===== config.mk =====
export PLATFORM = ihp-sg13g2
export DESIGN_NAME = int_ctrl
export DESIGN_NICKNAME = d
export VERILOG_FILES = /design/src/rtl/int_ctrl.sv
export SDC_FILE = /design/constraint.sdc
export NUM_CORES = 1
export LEC_CHECK = 0
export ABC_CLOCK_PERIOD_IN_PS = 2200
export BUFFER_PORTS_ARGS = -buffer_cell sg13g2_buf_2
export CORE_MARGIN = 25
export CORE_UTILIZATION = 47
export DETAILED_ROUTE_END_ITERATION = 8
export PLACE_DENSITY = 0.73
export SETUP_SLACK_MARGIN = 0.4
export SLEW_MARGIN = 20
export SYNTH_ARGS = -nofsm -noshare
export SYNTH_HDL_FRONTEND = slang
export SYNTH_SLANG_ARGS = --single-unit

===== constraint.sdc =====
create_clock -name clk -period 2.2 [get_ports clk]
set_input_delay 0.11 -clock clk [delete_from_list [all_inputs] [get_ports clk]]
set_output_delay 0.11 -clock clk [all_outputs]
set_load 0.05 [all_outputs]

===== src/rtl/int_ctrl.sv =====
// int_ctrl: parametrised interrupt controller for the 6502 core family.
// Takes the reset request, the nmi input and NUM_IRQ maskable irq channels, and
// presents one registered request plus the vector of the winning source to the core.
// Optional feature: define INT_PRIO_ROTATE_EN for round-robin priority among IRQ
// channels. When it is not defined, priority is fixed and the lowest index wins.
module int_ctrl #(
    parameter int                 NUM_IRQ     = 8,
    parameter int                 SYNC_STAGES = 2,
    parameter logic [NUM_IRQ-1:0] EDGE_MASK   = {NUM_IRQ{1'b0}},
    parameter logic [NUM_IRQ-1:0] MASK_RST    = {NUM_IRQ{1'b1}},
    parameter logic [15:0]        NMI_VECTOR  = 16'hfffa,
    parameter logic [15:0]        RST_VECTOR  = 16'hfffc,
    parameter logic [15:0]        IRQ_VECTOR  = 16'hfffe,
    parameter logic [15:0]        IRQ_TABLE   = 16'hffe0
) (
    input  logic               clk,
    input  logic               rst,
    input  logic               nmi,
    input  logic [NUM_IRQ-1:0] irq,
    input  logic               i_flag,
    input  logic               sync,
    input  logic               rdy,
    input  logic               handle_int,
    input  logic               mask_we,
    input  logic [NUM_IRQ-1:0] mask_wdata,
    output logic               interrupt,
    output logic               rst_event,
    output logic [15:0]        vector,
    output logic [4:0]         src_id,
    output logic [NUM_IRQ-1:0] pending
);

    localparam int         IDX_W  = (NUM_IRQ > 1) ? $clog2(NUM_IRQ) : 1;
    localparam logic [4:0] ID_RST = 5'h1f;
    localparam logic [4:0] ID_NMI = 5'h10;

    typedef enum logic {IDLE, LATCHED} state_t;

    state_t             state, state_nxt;
    logic [NUM_IRQ:0]   raw_in, syn_in;
    logic               nmi_s, nmi_prev, nmi_rise, nmi_pend;
    logic [NUM_IRQ-1:0] irq_s, irq_prev, irq_rise;
    logic [NUM_IRQ-1:0] edge_pend, mask, eligible, ack_hot;
    logic               capture, ack, ack_rst, ack_nmi, ack_irq;
    logic [IDX_W-1:0]   ack_idx, cand_idx;
    logic               cand_valid, irq_hit;
    logic [4:0]         cand_id, lat_id;
    logic [15:0]        cand_vec, lat_vec;

    // Vector address for a source id; ids that are not IRQ channels map to their fixed vectors.
    function automatic logic [15:0] vec_of(input logic [4:0] id);
        if (id == ID_RST) return RST_VECTOR;
        if (id == ID_NMI) return NMI_VECTOR;
        if (id == 5'd0)   return IRQ_VECTOR;
        return IRQ_TABLE + {10'd0, id, 1'b0};
    endfunction

    // nmi rides along with the irq lines through the synchroniser as the top bit.
    assign raw_in = {nmi, irq};

    generate
        if (SYNC_STAGES == 0) begin : g_nosync
            assign syn_in = raw_in;
        end else begin : g_sync
            logic [SYNC_STAGES-1:0][NUM_IRQ:0] chain;
            // Shift raw requests through the synchroniser flops.
            always_ff @(posedge clk) begin
                if (rst) begin
                    chain <= '0;
                end else begin
                    chain[0] <= raw_in;
                    for (int s = 1; s < SYNC_STAGES; s++) chain[s] <= chain[s-1];
                end
            end
            assign syn_in = chain[SYNC_STAGES-1];
        end
    endgenerate

    assign nmi_s    = syn_in[NUM_IRQ];
    assign irq_s    = syn_in[NUM_IRQ-1:0];
    assign nmi_rise = nmi_s & ~nmi_prev;
    assign irq_rise = irq_s & ~irq_prev;

    // Edge channels report their latch; level channels follow the synchronised line.
    assign pending  = (edge_pend & EDGE_MASK) | (irq_s & ~EDGE_MASK);
    assign eligible = pending & mask & {NUM_IRQ{~i_flag}};

    // Edge history: previous synchronised value of every input.
    always_ff @(posedge clk) begin
        if (rst) begin
            nmi_prev <= 1'b0;
            irq_prev <= '0;
        end else begin
            nmi_prev <= nmi_s;
            irq_prev <= irq_s;
        end
    end

`ifdef INT_PRIO_ROTATE_EN
    logic [IDX_W-1:0] ptr;
    int               rr_idx;

    // Round-robin pointer: after ack of channel k the search starts at k+1.
    always_ff @(posedge clk) begin
        if (rst)          ptr <= '0;
        else if (ack_irq) ptr <= (ack_idx == IDX_W'(NUM_IRQ - 1)) ? '0 : ack_idx + 1'b1;
    end

    // IRQ winner: first eligible channel at or after the pointer, wrapping around.
    always_comb begin
        irq_hit  = 1'b0;
        cand_idx = '0;
        rr_idx   = 0;
        for (int i = 0; i < NUM_IRQ; i++) begin
            rr_idx = (int'(ptr) + i) % NUM_IRQ;
            if (!irq_hit && eligible[rr_idx]) begin
                irq_hit  = 1'b1;
                cand_idx = IDX_W'(rr_idx);
            end
        end
    end
`else
    // IRQ winner: lowest eligible index (scan downwards so the lowest hit lands last).
    always_comb begin
        irq_hit  = 1'b0;
        cand_idx = '0;
        for (int i = NUM_IRQ - 1; i >= 0; i--) begin
            if (eligible[i]) begin
                irq_hit  = 1'b1;
                cand_idx = IDX_W'(i);
            end
        end
    end
`endif

    // Overall candidate: reset outranks nmi, which outranks every IRQ channel.
    always_comb begin
        cand_valid = 1'b1;
        cand_id    = ID_RST;
        if (rst_event) begin
            cand_id = ID_RST;
        end else if (nmi_pend) begin
            cand_id = ID_NMI;
        end else if (irq_hit) begin
            cand_id = 5'(cand_idx);
        end else begin
            cand_valid = 1'b0;
        end
        cand_vec = vec_of(cand_id);
    end

    // State register.
    always_ff @(posedge clk) begin
        if (rst) state <= IDLE;
        else     state <= state_nxt;
    end

    // Capture on an opcode fetch while requesting; release on the core's acknowledge.
    always_comb begin
        state_nxt = state;
        capture   = 1'b0;
        ack       = 1'b0;
        case (state)
            IDLE: begin
                if (sync && rdy && interrupt && cand_valid) begin
                    capture   = 1'b1;
                    state_nxt = LATCHED;
                end
            end
            LATCHED: begin
                if (handle_int) begin
                    ack       = 1'b1;
                    state_nxt = IDLE;
                end
            end
            default: state_nxt = IDLE;
        endcase
    end

    // Freeze the winner's id and vector at capture time.
    always_ff @(posedge clk) begin
        if (rst) begin
            lat_id  <= ID_RST;
            lat_vec <= RST_VECTOR;
        end else if (capture) begin
            lat_id  <= cand_id;
            lat_vec <= cand_vec;
        end
    end

    assign ack_rst = ack && (lat_id == ID_RST);
    assign ack_nmi = ack && (lat_id == ID_NMI);
    assign ack_irq = ack && !ack_rst && !ack_nmi;
    assign ack_idx = lat_id[IDX_W-1:0];
    assign ack_hot = ack_irq ? (NUM_IRQ'(1) << ack_idx) : '0;

    // Reset sequence stays pending until the core acknowledges it.
    always_ff @(posedge clk) begin
        if (rst)          rst_event <= 1'b1;
        else if (ack_rst) rst_event <= 1'b0;
    end

    // nmi latch: a new edge wins over a clear, so an edge arriving with an ack is kept.
    always_ff @(posedge clk) begin
        if (rst)           nmi_pend <= 1'b0;
        else if (nmi_rise) nmi_pend <= 1'b1;
        else if (ack_nmi)  nmi_pend <= 1'b0;
    end

    // Edge-channel latches: set on a rising edge, cleared by ack unless a new edge coincides.
    always_ff @(posedge clk) begin
        if (rst) edge_pend <= '0;
        else     edge_pend <= ((edge_pend & ~ack_hot) | irq_rise) & EDGE_MASK;
    end

    // Mask register; a write becomes visible on the following cycle.
    always_ff @(posedge clk) begin
        if (rst)          mask <= MASK_RST;
        else if (mask_we) mask <= mask_wdata;
    end

    // Registered request to the core.
    always_ff @(posedge clk) begin
        if (rst) interrupt <= 1'b1;
        else     interrupt <= rst_event | nmi_pend | (|eligible);
    end

    // Latched source while serviced; otherwise the live candidate for debug.
    assign vector = (state == LATCHED) ? lat_vec : cand_vec;
    assign src_id = (state == LATCHED) ? lat_id  : cand_id;

endmodule


==> run_results.csv, run 1 <==
group,metric,value,unit
run_status,outcome,"finished clean",
place,io_buffers,42,
timing,fin_crit_sh,70.62,%
clock_tree,clock_path_buffers,2,
timing,hold_violations,0,
clock_tree,htreeDepth,3,
setup_path,path_class,"flop to primary output",
worst_hold_path,hold_end,"g_sync.chain[7]$_SDFF_PP0_",
setup_path,reg2reg_slack,0.97,ns
power_and_ir_drop,leakagePower,0.1996,uW
logic_synthesis,yosysWarnings,1,
cells_and_area,final_cell_mix,"tiehi, buf_2, dfrbpq_1",
place,dp_hpwl,5400,um
power_and_ir_drop,ir_drop,7914,uV
timing,maxSlewViolCount,0,
cells_and_area,nets,325,
timing,setup_viol,0,
clock_tree,clk_pin_slew,0.05,ns
setup_path,cp.arrival,1.44,ns
clock_tree,cts_resized,0,
place,gp_congestion,0.4795,
cells_and_area,regArea,1960,um^2
setup_path,slowest_stage,"nand4_1",
clock_tree,cts_buffers,9,
timing,drv_fanout,0,
setup_path,reg2reg_from,"syn_in[2]$_SDFF_PP0_",
timing,fmax,643.7,MHz
logic_synthesis,yosysSeqAreaShare,55.22,%
clock_tree,cts-hold-fix-buffers,0,
die,dieArea,18740,um^2
die,initial_utilization,49.39,%
logic_synthesis,syn_inst,218,
timing,slew_headroom,84.50,%
die,core_area,7185,um^2
global_route,grt_max_degree,9,
logic_synthesis,ys_ff_latch,40,
power_and_ir_drop,intPower,1178,uW
drt,drtIter0Drc,61,
cells_and_area,fillCellCount,395,
cells_and_area,drive_gt1_share,17.73,%
worst_hold_path,min_from,"irq[7]",
global_route,grt-ovfl-total,0,
clock_tree,cts_tree,"done",
power_and_ir_drop,power.density,336.5,nW/um^2
drt,vias,1532,
setup_path,rr_worst_depth,5,
timing,fin_skew,0.008018,ns
drt,dr.pass1.iters,4,
cells_and_area,mostFrequentLayoutCell,"tiehi",
cells_and_area,diodes,0,
die,num_io_pins,55,
setup_path,crit_fanout,5,
setup_path,reg2reg_to,"lat_vec[4]$_SDFFE_PP1P_",
setup_path,cpPeakStageDelay,0.29,ns
clock_tree,cts_root_buf,"buf_4",
power_and_ir_drop,clockPowerShare,21.1,%
cells_and_area,area_growth,20.50,%
setup_path,end_kind,"primary output",
logic_synthesis,syn_avg_cell_area,16.28,um^2
die,rows,22,
setup_path,cp.buffers_inverters,1,
setup_path,cp_top_family,"simple AND/OR/NAND/NOR gates",
worst_hold_path,hold_depth,2,
power_and_ir_drop,swShare,18.13,%
setup_path,cp_data_required_time,2.09,ns
job,cap_violations,0,
clock_tree,insertion_delay,0.23,ns
clock_tree,cts_setup_buffers,0,
timing,grt_setup_unrepaired,"no",
global_route,antenna_found_initial,0,
power_and_ir_drop,power_frac_seq,69.1,%
logic_synthesis,netlist.area_leader.share,55.22,%
logic_synthesis,synth_area_leader_cell,"dfrbpq_1",
setup_path,start_kind,"flop",
cells_and_area,fin_cells,299,
drt,avgRoutedWirePerCell,21.79,um
clock_tree,clock-sinks,40,
logic_synthesis,synthTopCellsByArea,"dfrbpq_1, buf_1, nor2b_1",
drt,antenna_left,0,
timing,worst_slew_pin_slew,0.3887,ns
die,tapCellCount,0,
place,dp.cells,290,
logic_synthesis,synth_area,3549,um^2
die,die_x,136.9,um
drt,routed_via_density,5.124,
power_and_ir_drop,pwr-share-comb,9.8,%
drt,drc,0,
setup_path,path_cells,"a22oi_1, nand4_1, and2_1, o21ai_1, mux2_1, buf_2",
worst_hold_path,hold_path_class,"input pin to flop",
timing,tns,0,ns
global_route,grt.total_usage,4.948,%
global_route,grt_pass1_wl,10250,um
cells_and_area,multiInputGateArea,1321,um^2
die,die_y,136.9,um
logic_synthesis,synth_cell_types,27,
drt,totalWireLength,6515,um
power_and_ir_drop,p_sw,260.8,uW
timing,period_minus_slack,1.554,ns
global_route,grt_pass1_vias,1568,
[registers in the layout, indices dropped and copies added, names as in the netlist]
name and cells:
nmi_pend 1, lat_vec 4, nmi_prev 1, lat_id 5
mask 8, rst_event 1, state 1, g_sync.chain 9
interrupt 1, syn_in 9
[Yosys cell counts, drive strengths merged]
cell type and n:
nor4 1, a221oi 3, or3 1, nor3 3, inv 9, a21o 6, a21oi 16, nand3b 1
dfrbpq 40, nand2b 12, or4 1, o21ai 14, nor2b 20, tiehi 1, and4 1, buf 28
nor2 12, mux2 2, tielo 1, and2 5, nand4 3, nand3 13, a22oi 10, nand2 15
[area by class of cell]
| class | count | share of cell area, % |
|---|---|---|
| Multi-Input combinational cell | 139 | 30.89 |
| Inverter | 9 | 1.146 |
| Sequential cell | 40 | 45.82 |
| Tie cell | 52 | 8.825 |
| Clock buffer | 9 | 3.055 |
| Timing Repair Buffer | 50 | 10.27 |
[routing by layer]
layer | up-vias | routed length, um | share of wire, % | global-route usage [%]
Metal3 | 35 | 2557 | 39 | 7.299
Metal4 | 0 | 123 | 1.9 | 0
Metal5 | - | 0 | 0 | 0
Metal1 | 865 | - | - | -
Metal2 | 632 | 3834 | 59 | 13.16
[metrics by stage]
step	setup slack, ns	hold WS [ns]	total power, uW	util [%]	area, um^2
2_1_floorplan	1.050	0.2001	1110	-	3912
3_3_place_gp	0.9804	0.2477	1142	57.70	4146
3_5_place_dp	0.8957	0.2480	1143	57.70	4146
4_1_cts	0.6456	0.02586	1446	59.52	4277
5_1_grt	0.4970	0.01198	1492	59.52	4277
6_report	0.6464	0.03588	1439	59.52	4277
[power groups by stage]
stage               Sequential, uW  Combinational [uW]  Clock [uW]
CTS                            994                 139         313
floorplan                     1000                 108           0
finish                         994                 141         304
detailed placement            1000                 139           0
global placement              1000                 138           0
global route                   995                 157         340
[cells by family (layout without fill, tap and decap cells)]
kind of cell / Yosys count / count (layout) / share of synthesized area [%]
buf+inv: 37 / 68 / 7.158
other cells: 2 / 52 / 0.4090
compound gates: 49 / 49 / 14.25
flops: 40 / 40 / 55.22
mux: 2 / 2 / 1.023
simple gates: 88 / 88 / 21.93
[worst max path at each step]
stage / slack (ns) / from / to / cells after the start
final: 0.65 / syn_in[2]$_SDFF_PP0_ / src_id[3] / 6
after global routing: 0.50 / syn_in[3]$_SDFF_PP0_ / src_id[3] / 6
after CTS: 0.65 / syn_in[2]$_SDFF_PP0_ / src_id[3] / 6
after detailed placement: 0.90 / syn_in[3]$_SDFF_PP0_ / src_id[3] / 6
after global placement: 0.98 / syn_in[3]$_SDFF_PP0_ / src_id[3] / 6
after floorplan: 1.05 / syn_in[3]$_SDFF_PP0_ / vector[4] / 5
Power figures use the tool's default switching activity.
==> run 2: changes to the inputs <==
- ABC_CLOCK_PERIOD_IN_PS: 2200 -> 1500
- clock period: 2.2 -> 1.5 ns (I/O delays scaled with it)
==> run 2 against run 1 <==
Against the previous run:
- clock skew increased by 0.0019 ns
- total power up 51%
- core utilization is 7.9 points higher
- clock power is 46% higher
- critical path depth did not move
- first-iteration DRC count is 100% higher
- combinational power increased by 90%
- routed wire length increased by 16%
- hold slack gained 0.012 ns
- sequential power grew 47%
- critical path type unchanged
- highest routed layer is now Metal5
==> run_results.csv, run 2 (same netlist as run 1, synthesis figures left out) <==
group,metric,value,unit
run_status,outcome,"finished clean",
clock_tree,cts_root_buf,"buf_4",
clock_tree,htreeDepth,3,
timing,period_minus_slack,1.364,ns
timing,fmax,733.3,MHz
timing,hold_violations,0,
global_route,grt_pass1_vias,1699,
clock_tree,insertion_delay,0.23,ns
drt,totalWireLength,7586,um
timing,setup_viol,0,
drt,dr.pass1.iters,4,
die,tapCellCount,0,
cells_and_area,drive_gt1_share,22.85,%
worst_hold_path,hold_end,"mask[7]$_SDFFE_PP1P_",
setup_path,cp.buffers_inverters,2,
drt,drtIter0Drc,124,
global_route,grt_pass1_wl,11230,um
clock_tree,clk_pin_slew,0.04,ns
place,dp.cells,291,
worst_hold_path,hold_depth,3,
setup_path,reg2reg_to,"lat_id[0]$_SDFFE_PP1P_",
setup_path,crit_fanout,4,
global_route,antenna_found_initial,0,
setup_path,path_class,"flop to primary output",
place,dp_hpwl,5570,um
die,initial_utilization,49.39,%
cells_and_area,design_area,4843,um^2
die,rows,22,
power_and_ir_drop,leakagePower,0.1750,uW
timing,fin_crit_sh,90.92,%
die,core_area,7185,um^2
global_route,grt-ovfl-total,0,
setup_path,end_kind,"primary output",
timing,fin_skew,0.009953,ns
cells_and_area,diodes,0,
place,io_buffers,42,
cells_and_area,fillCellCount,355,
cells_and_area,fin_cells,337,
setup_path,cp_top_family,"compound AO/OA/AOI/OAI gates",
clock_tree,cts_tree,"done",
cells_and_area,nets,363,
die,dieArea,18740,um^2
drt,drc,0,
drt,antenna_left,0,
power_and_ir_drop,power.density,449.1,nW/um^2
setup_path,cp.arrival,1.29,ns
clock_tree,cts_buffers,9,
timing,tns,0,ns
clock_tree,clock_path_buffers,2,
worst_hold_path,hold_path_class,"input pin to flop",
global_route,grt_max_degree,9,
setup_path,rr_worst_depth,11,
drt,vias,1718,
cells_and_area,final_cell_mix,"tiehi, buf_2, dfrbpq_1, buf_1, nor2b_1",
drt,avgRoutedWirePerCell,22.51,um
die,num_io_pins,55,
setup_path,reg2reg_from,"mask[2]$_SDFFE_PP1P_",
timing,worst_slew_pin_slew,0.2050,ns
setup_path,cpPeakStageDelay,0.21,ns
timing,drv_fanout,0,
timing,slew_headroom,91.82,%
timing,holdWs,0.04770,ns
cells_and_area,area_growth,36.45,%
die,die_y,136.9,um
setup_path,start_kind,"flop",
clock_tree,clock-sinks,40,
timing,maxSlewViolCount,0,
job,cap_violations,0,
setup_path,path_cells,"a22oi_1, buf_2, nand2b_2, a221oi_1, a21oi_1, buf_8",
cells_and_area,mostFrequentLayoutCell,"tiehi",
die,die_x,136.9,um
setup_path,slowest_stage,"a221oi_1",
drt,routed_via_density,5.098,
timing,grt_setup_unrepaired,"yes",
power_and_ir_drop,ir_drop,6451,uV
setup_path,reg2reg_slack,0.18,ns
global_route,grt.total_usage,5.389,%
worst_hold_path,min_from,"mask_wdata[7]",
setup_path,cp_data_required_time,1.42,ns
place,gp_congestion,0.4875,
place,placed_cell_area,4159,um^2
==> run 2: how the worst max path moves through the flow <==
stage	startpoint	to	slack (ns)	cells after the start
after floorplan	syn_in[3]$_SDFF_PP0_	src_id[4]	0.41	5
after global placement	syn_in[3]$_SDFF_PP0_	src_id[3]	0.29	6
after detailed placement	mask[3]$_SDFFE_PP1P_	src_id[3]	0.24	6
after CTS	mask[3]$_SDFFE_PP1P_	vector[2]	0.14	6
after global routing	mask[3]$_SDFFE_PP1P_	src_id[3]	0.02	7
final	syn_in[3]$_SDFF_PP0_	vector[2]	0.14	6
==> run 2: power by group <==
| part | internal [uW] | switching, uW | total (uW) |
|---|---|---|---|
| sequential | 1440 | 20.2 | 1460 |
| clock | 220 | 224 | 444 |
| combinational | 111 | 157 | 268 |
==> run 2: layer usage <==
layer   global-route usage, %  up-vias  routed length (um)
Metal1                      -      944                   -
Metal2                  14.91      723                4454
Metal3                  7.336       49                2847
Metal4                 0.2134        2                 272
Metal5                      0        -                  12
==> run 2: worst reg2reg max path, stage by stage (launching register included) <==
cell and delay [ns]:
dfrbpq_2 0.20, a22oi_1 0.14, buf_2 0.12, buf_1 0.07, buf_1 0.07, a221oi_1 0.19
buf_1 0.12, buf_1 0.07, buf_1 0.06, buf_1 0.06, buf_1 0.06, a22oi_1 0.06
==> run 2: through the flow <==
| step | setup slack (ns) | total power [uW] | util [%] |
|---|---|---|---|
| after floorplan | 0.4059 | 1628 | - |
| after global placement | 0.2940 | 1675 | 57.88 |
| after detailed placement | 0.2380 | 1680 | 57.88 |
| after CTS | 0.1366 | 2158 | 64.77 |
| after global routing | 0.02300 | 2255 | 67.40 |
| final | 0.1362 | 2175 | 67.40 |
==> run 2: layout make-up <==
class                   count  area [um^2]  area share [%]
inverters                   9        48.99           1.012
multi-input cells         139         1383           28.55
repair buffers             88        930.8           19.22
clock buffers               9        130.6           2.698
flip-flops and latches     40         1972           40.73
tie cells                  52        377.4           7.793
==> run 2: repair_timing <==
item | 4_1_cts | 5_1_grt
pin swaps | 10 | 16
resized for setup | 22 | 17
hold buffers | 8 | 1
setup buffers | 16 | 12
endpoints found under the setup margin | 20 | 18
endpoints found under the hold margin | 8 | 1
==> run 3: changes to the inputs <==
- ABC_AREA: unset -> 1
- CTS_CLUSTER_SIZE: unset -> 8
- PLACE_DENSITY: 0.73 -> 0.77
==> run 3 against run 2 <==
Against the previous run:
- sequential power about the same
- core utilization is 3.1 points higher
- synthesized cell count grew 0.46%
- sequential share of layout area is 1.3 points lower
- largest cell class unchanged
- via count grew 3.1%
- total power is 6.1% higher
- maximum frequency is 7.3% lower
- sequential cell count stayed put
- first-iteration DRC count shrank 10%
==> run_results.csv, run 3 <==
group,metric,value,unit
run_status,outcome,"finished clean",
logic_synthesis,yosysSeqAreaShare,56.28,%
setup_path,cp_data_required_time,1.61,ns
place,dp_hpwl,5286,um
timing,fin_skew,0.004292,ns
drt,avgRoutedWirePerCell,22.62,um
die,initial_utilization,49.00,%
setup_path,cp.buffers_inverters,6,
global_route,grt.total_usage,5.589,%
place,io_buffers,42,
drt,drc,0,
logic_synthesis,ys.flop_type,"dfrbpq_1",
timing,worst_slew_pin_slew,0.2355,ns
setup_path,start_kind,"flop",
place,gp_congestion,0.4832,
die,die_x,136.1,um
logic_synthesis,synth_commonest_cells,"dfrbpq_1, buf_1, nand2_1",
global_route,antenna_found_initial,0,
place,placed_cell_area,4113,um^2
logic_synthesis,yosysMostFrequentCell,"dfrbpq_1",
setup_path,cp_top_family,"buffers and inverters",
timing,maxSlewViolCount,0,
cells_and_area,fin_cells,354,
drt,dr_wl_metal4,381,um
cells_and_area,mostFrequentLayoutCell,"tiehi",
clock_tree,clk_pin_slew,0.04,ns
clock_tree,cts_buffers,9,
drt,totalWireLength,8006,um
clock_tree,htreeDepth,3,
setup_path,path_class,"flop to flop",
clock_tree,cts_tree,"done",
timing,period_minus_slack,1.471,ns
global_route,grt-ovfl-total,0,
cells_and_area,final_cell_mix,"tiehi, buf_2, buf_1",
clock_tree,clock-sinks,40,
die,num_io_pins,55,
power_and_ir_drop,leakagePower,0.1702,uW
setup_path,cp.arrival,1.58,ns
die,dieArea,18520,um^2
clock_tree,insertion_delay,0.23,ns
drt,dr_wl_metal3,2993,um
setup_path,crit_cells,15,
global_route,grt_pass1_wl,11050,um
logic_synthesis,synth_area,3482,um^2
timing,setup_slack,0.02866,ns
setup_path,cpPeakStageDelay,0.19,ns
timing,fin_crit_sh,98.09,%
setup_path,rr_worst_depth,15,
timing,hold_violations,0,
logic_synthesis,synthTopCellsByArea,"dfrbpq_1, a21oi_1, buf_1",
global_route,grt_max_degree,9,
logic_synthesis,netlist.area_leader.share,56.28,%
cells_and_area,final_util,70.45,%
timing,slew_headroom,90.61,%
die,die_y,136.1,um
worst_hold_path,hold_depth,2,
timing,grt_setup_unrepaired,"yes",
setup_path,path_cells,"nand2_2, buf_1, buf_1, a21oi_2, nor2_2, nand2_2, buf_2, nor2b_2, buf_1, buf_2, nor2_2, buf_2, a21o_1, a21oi_2, o21ai_1",
drt,drtIter0Drc,111,
power_and_ir_drop,ir_drop,9327,uV
logic_synthesis,ys_ff_latch,40,
timing,fmax,679.7,MHz
logic_synthesis,syn_avg_cell_area,15.90,um^2
place,dp.cells,295,
logic_synthesis,yosysWarnings,1,
logic_synthesis,synth_area_leader_cell,"dfrbpq_1",
setup_path,slowest_stage,"dfrbpq_2",
drt,routed_via_density,5.006,
timing,holdWs,0.03008,ns
clock_tree,cts_root_buf,"buf_4",
clock_tree,clock_path_buffers,2,
global_route,grt_pass1_vias,1690,
cells_and_area,diodes,0,
setup_path,crit_fanout,3,
cells_and_area,design_area,5006,um^2
drt,antenna_left,0,
drt,dr.pass1.iters,4,
cells_and_area,drive_gt1_share,31.36,%
drt,wl_metal2,4631,um
setup_path,end_kind,"flop",
place,pre_cts_ws,0.3019,ns
logic_synthesis,synth_cell_types,26,
logic_synthesis,syn_inst,219,
cells_and_area,nets,373,
cells_and_area,area_growth,43.77,%
timing,drv_fanout,0,
job,cap_violations,0,
timing,setup_viol,0,
die,core_area,7105,um^2
drt,vias,1772,
die,rows,22,
power_and_ir_drop,power.density,460.8,nW/um^2
die,tapCellCount,0,
worst_hold_path,hold_path_class,"input pin to flop",
-- run 3: cell type report --
type	instances	area, um^2
Sequential cell	40	1972
Tie cell	52	377.4
Clock buffer	16	181.4
Fill cell	318	2099
Timing Repair Buffer	96	1076
Inverter	24	152.4
Multi-Input combinational cell	126	1246
-- run 3: kinds of logic after synthesis --
family,share of synthesized area [%]
simple gates,20.06
buf+inv,10.53
compound gates,12.71
flops,56.28
other cells,0.4169
-- run 3: what timing repair did --
item | CTS | global route
gates resized for setup | 32 | 28
hold buffers | 11 | 0
endpoints found under the setup margin | 14 | 19
pin swaps | 9 | 16
setup buffers | 22 | 10
endpoints found under the hold margin | 12 | 0
-- run 3: worst reg2reg max path, delay by kind of cell (launching register included) --
kind	cells	stage delay (ns)
buffers and inverters	6	0.51
AND/OR/NAND/NOR	5	0.32
AO/OA/AOI/OAI	4	0.31
flip-flops	1	0.19
-- run 3: layer usage --
metal,GRT usage (%),share of wire (%)
Metal4,0.05067,4.8
Metal3,7.926,37
Metal5,0,0
Metal2,15.25,58
-- run 3: worst paths after layout --
path                                                  from                 endpoint  slack [ns]
worst max register to register        syn_in[7]$_SDFF_PP0_  lat_vec[3]$_SDFFE_PP1P_        0.03
worst max-delay path                  syn_in[7]$_SDFF_PP0_  lat_vec[3]$_SDFFE_PP1P_        0.03
worst min register to register  g_sync.chain[6]$_SDFF_PP0_     syn_in[6]$_SDFF_PP0_        0.26
worst min-delay path                               mask_we     mask[6]$_SDFFE_PP1P_        0.03
-- run 3: power by group --
part	switching, uW	internal (uW)
clock network	253	272
registers	21.3	1460
logic	180	120
-- run 3: per-stage QoR --
stage	total power (uW)	TNS [ns]
final	2307	0
after CTS	2287	0
after detailed placement	1713	0
after floorplan	1661	0
after global placement	1709	0
after global routing	2390	-0.1920
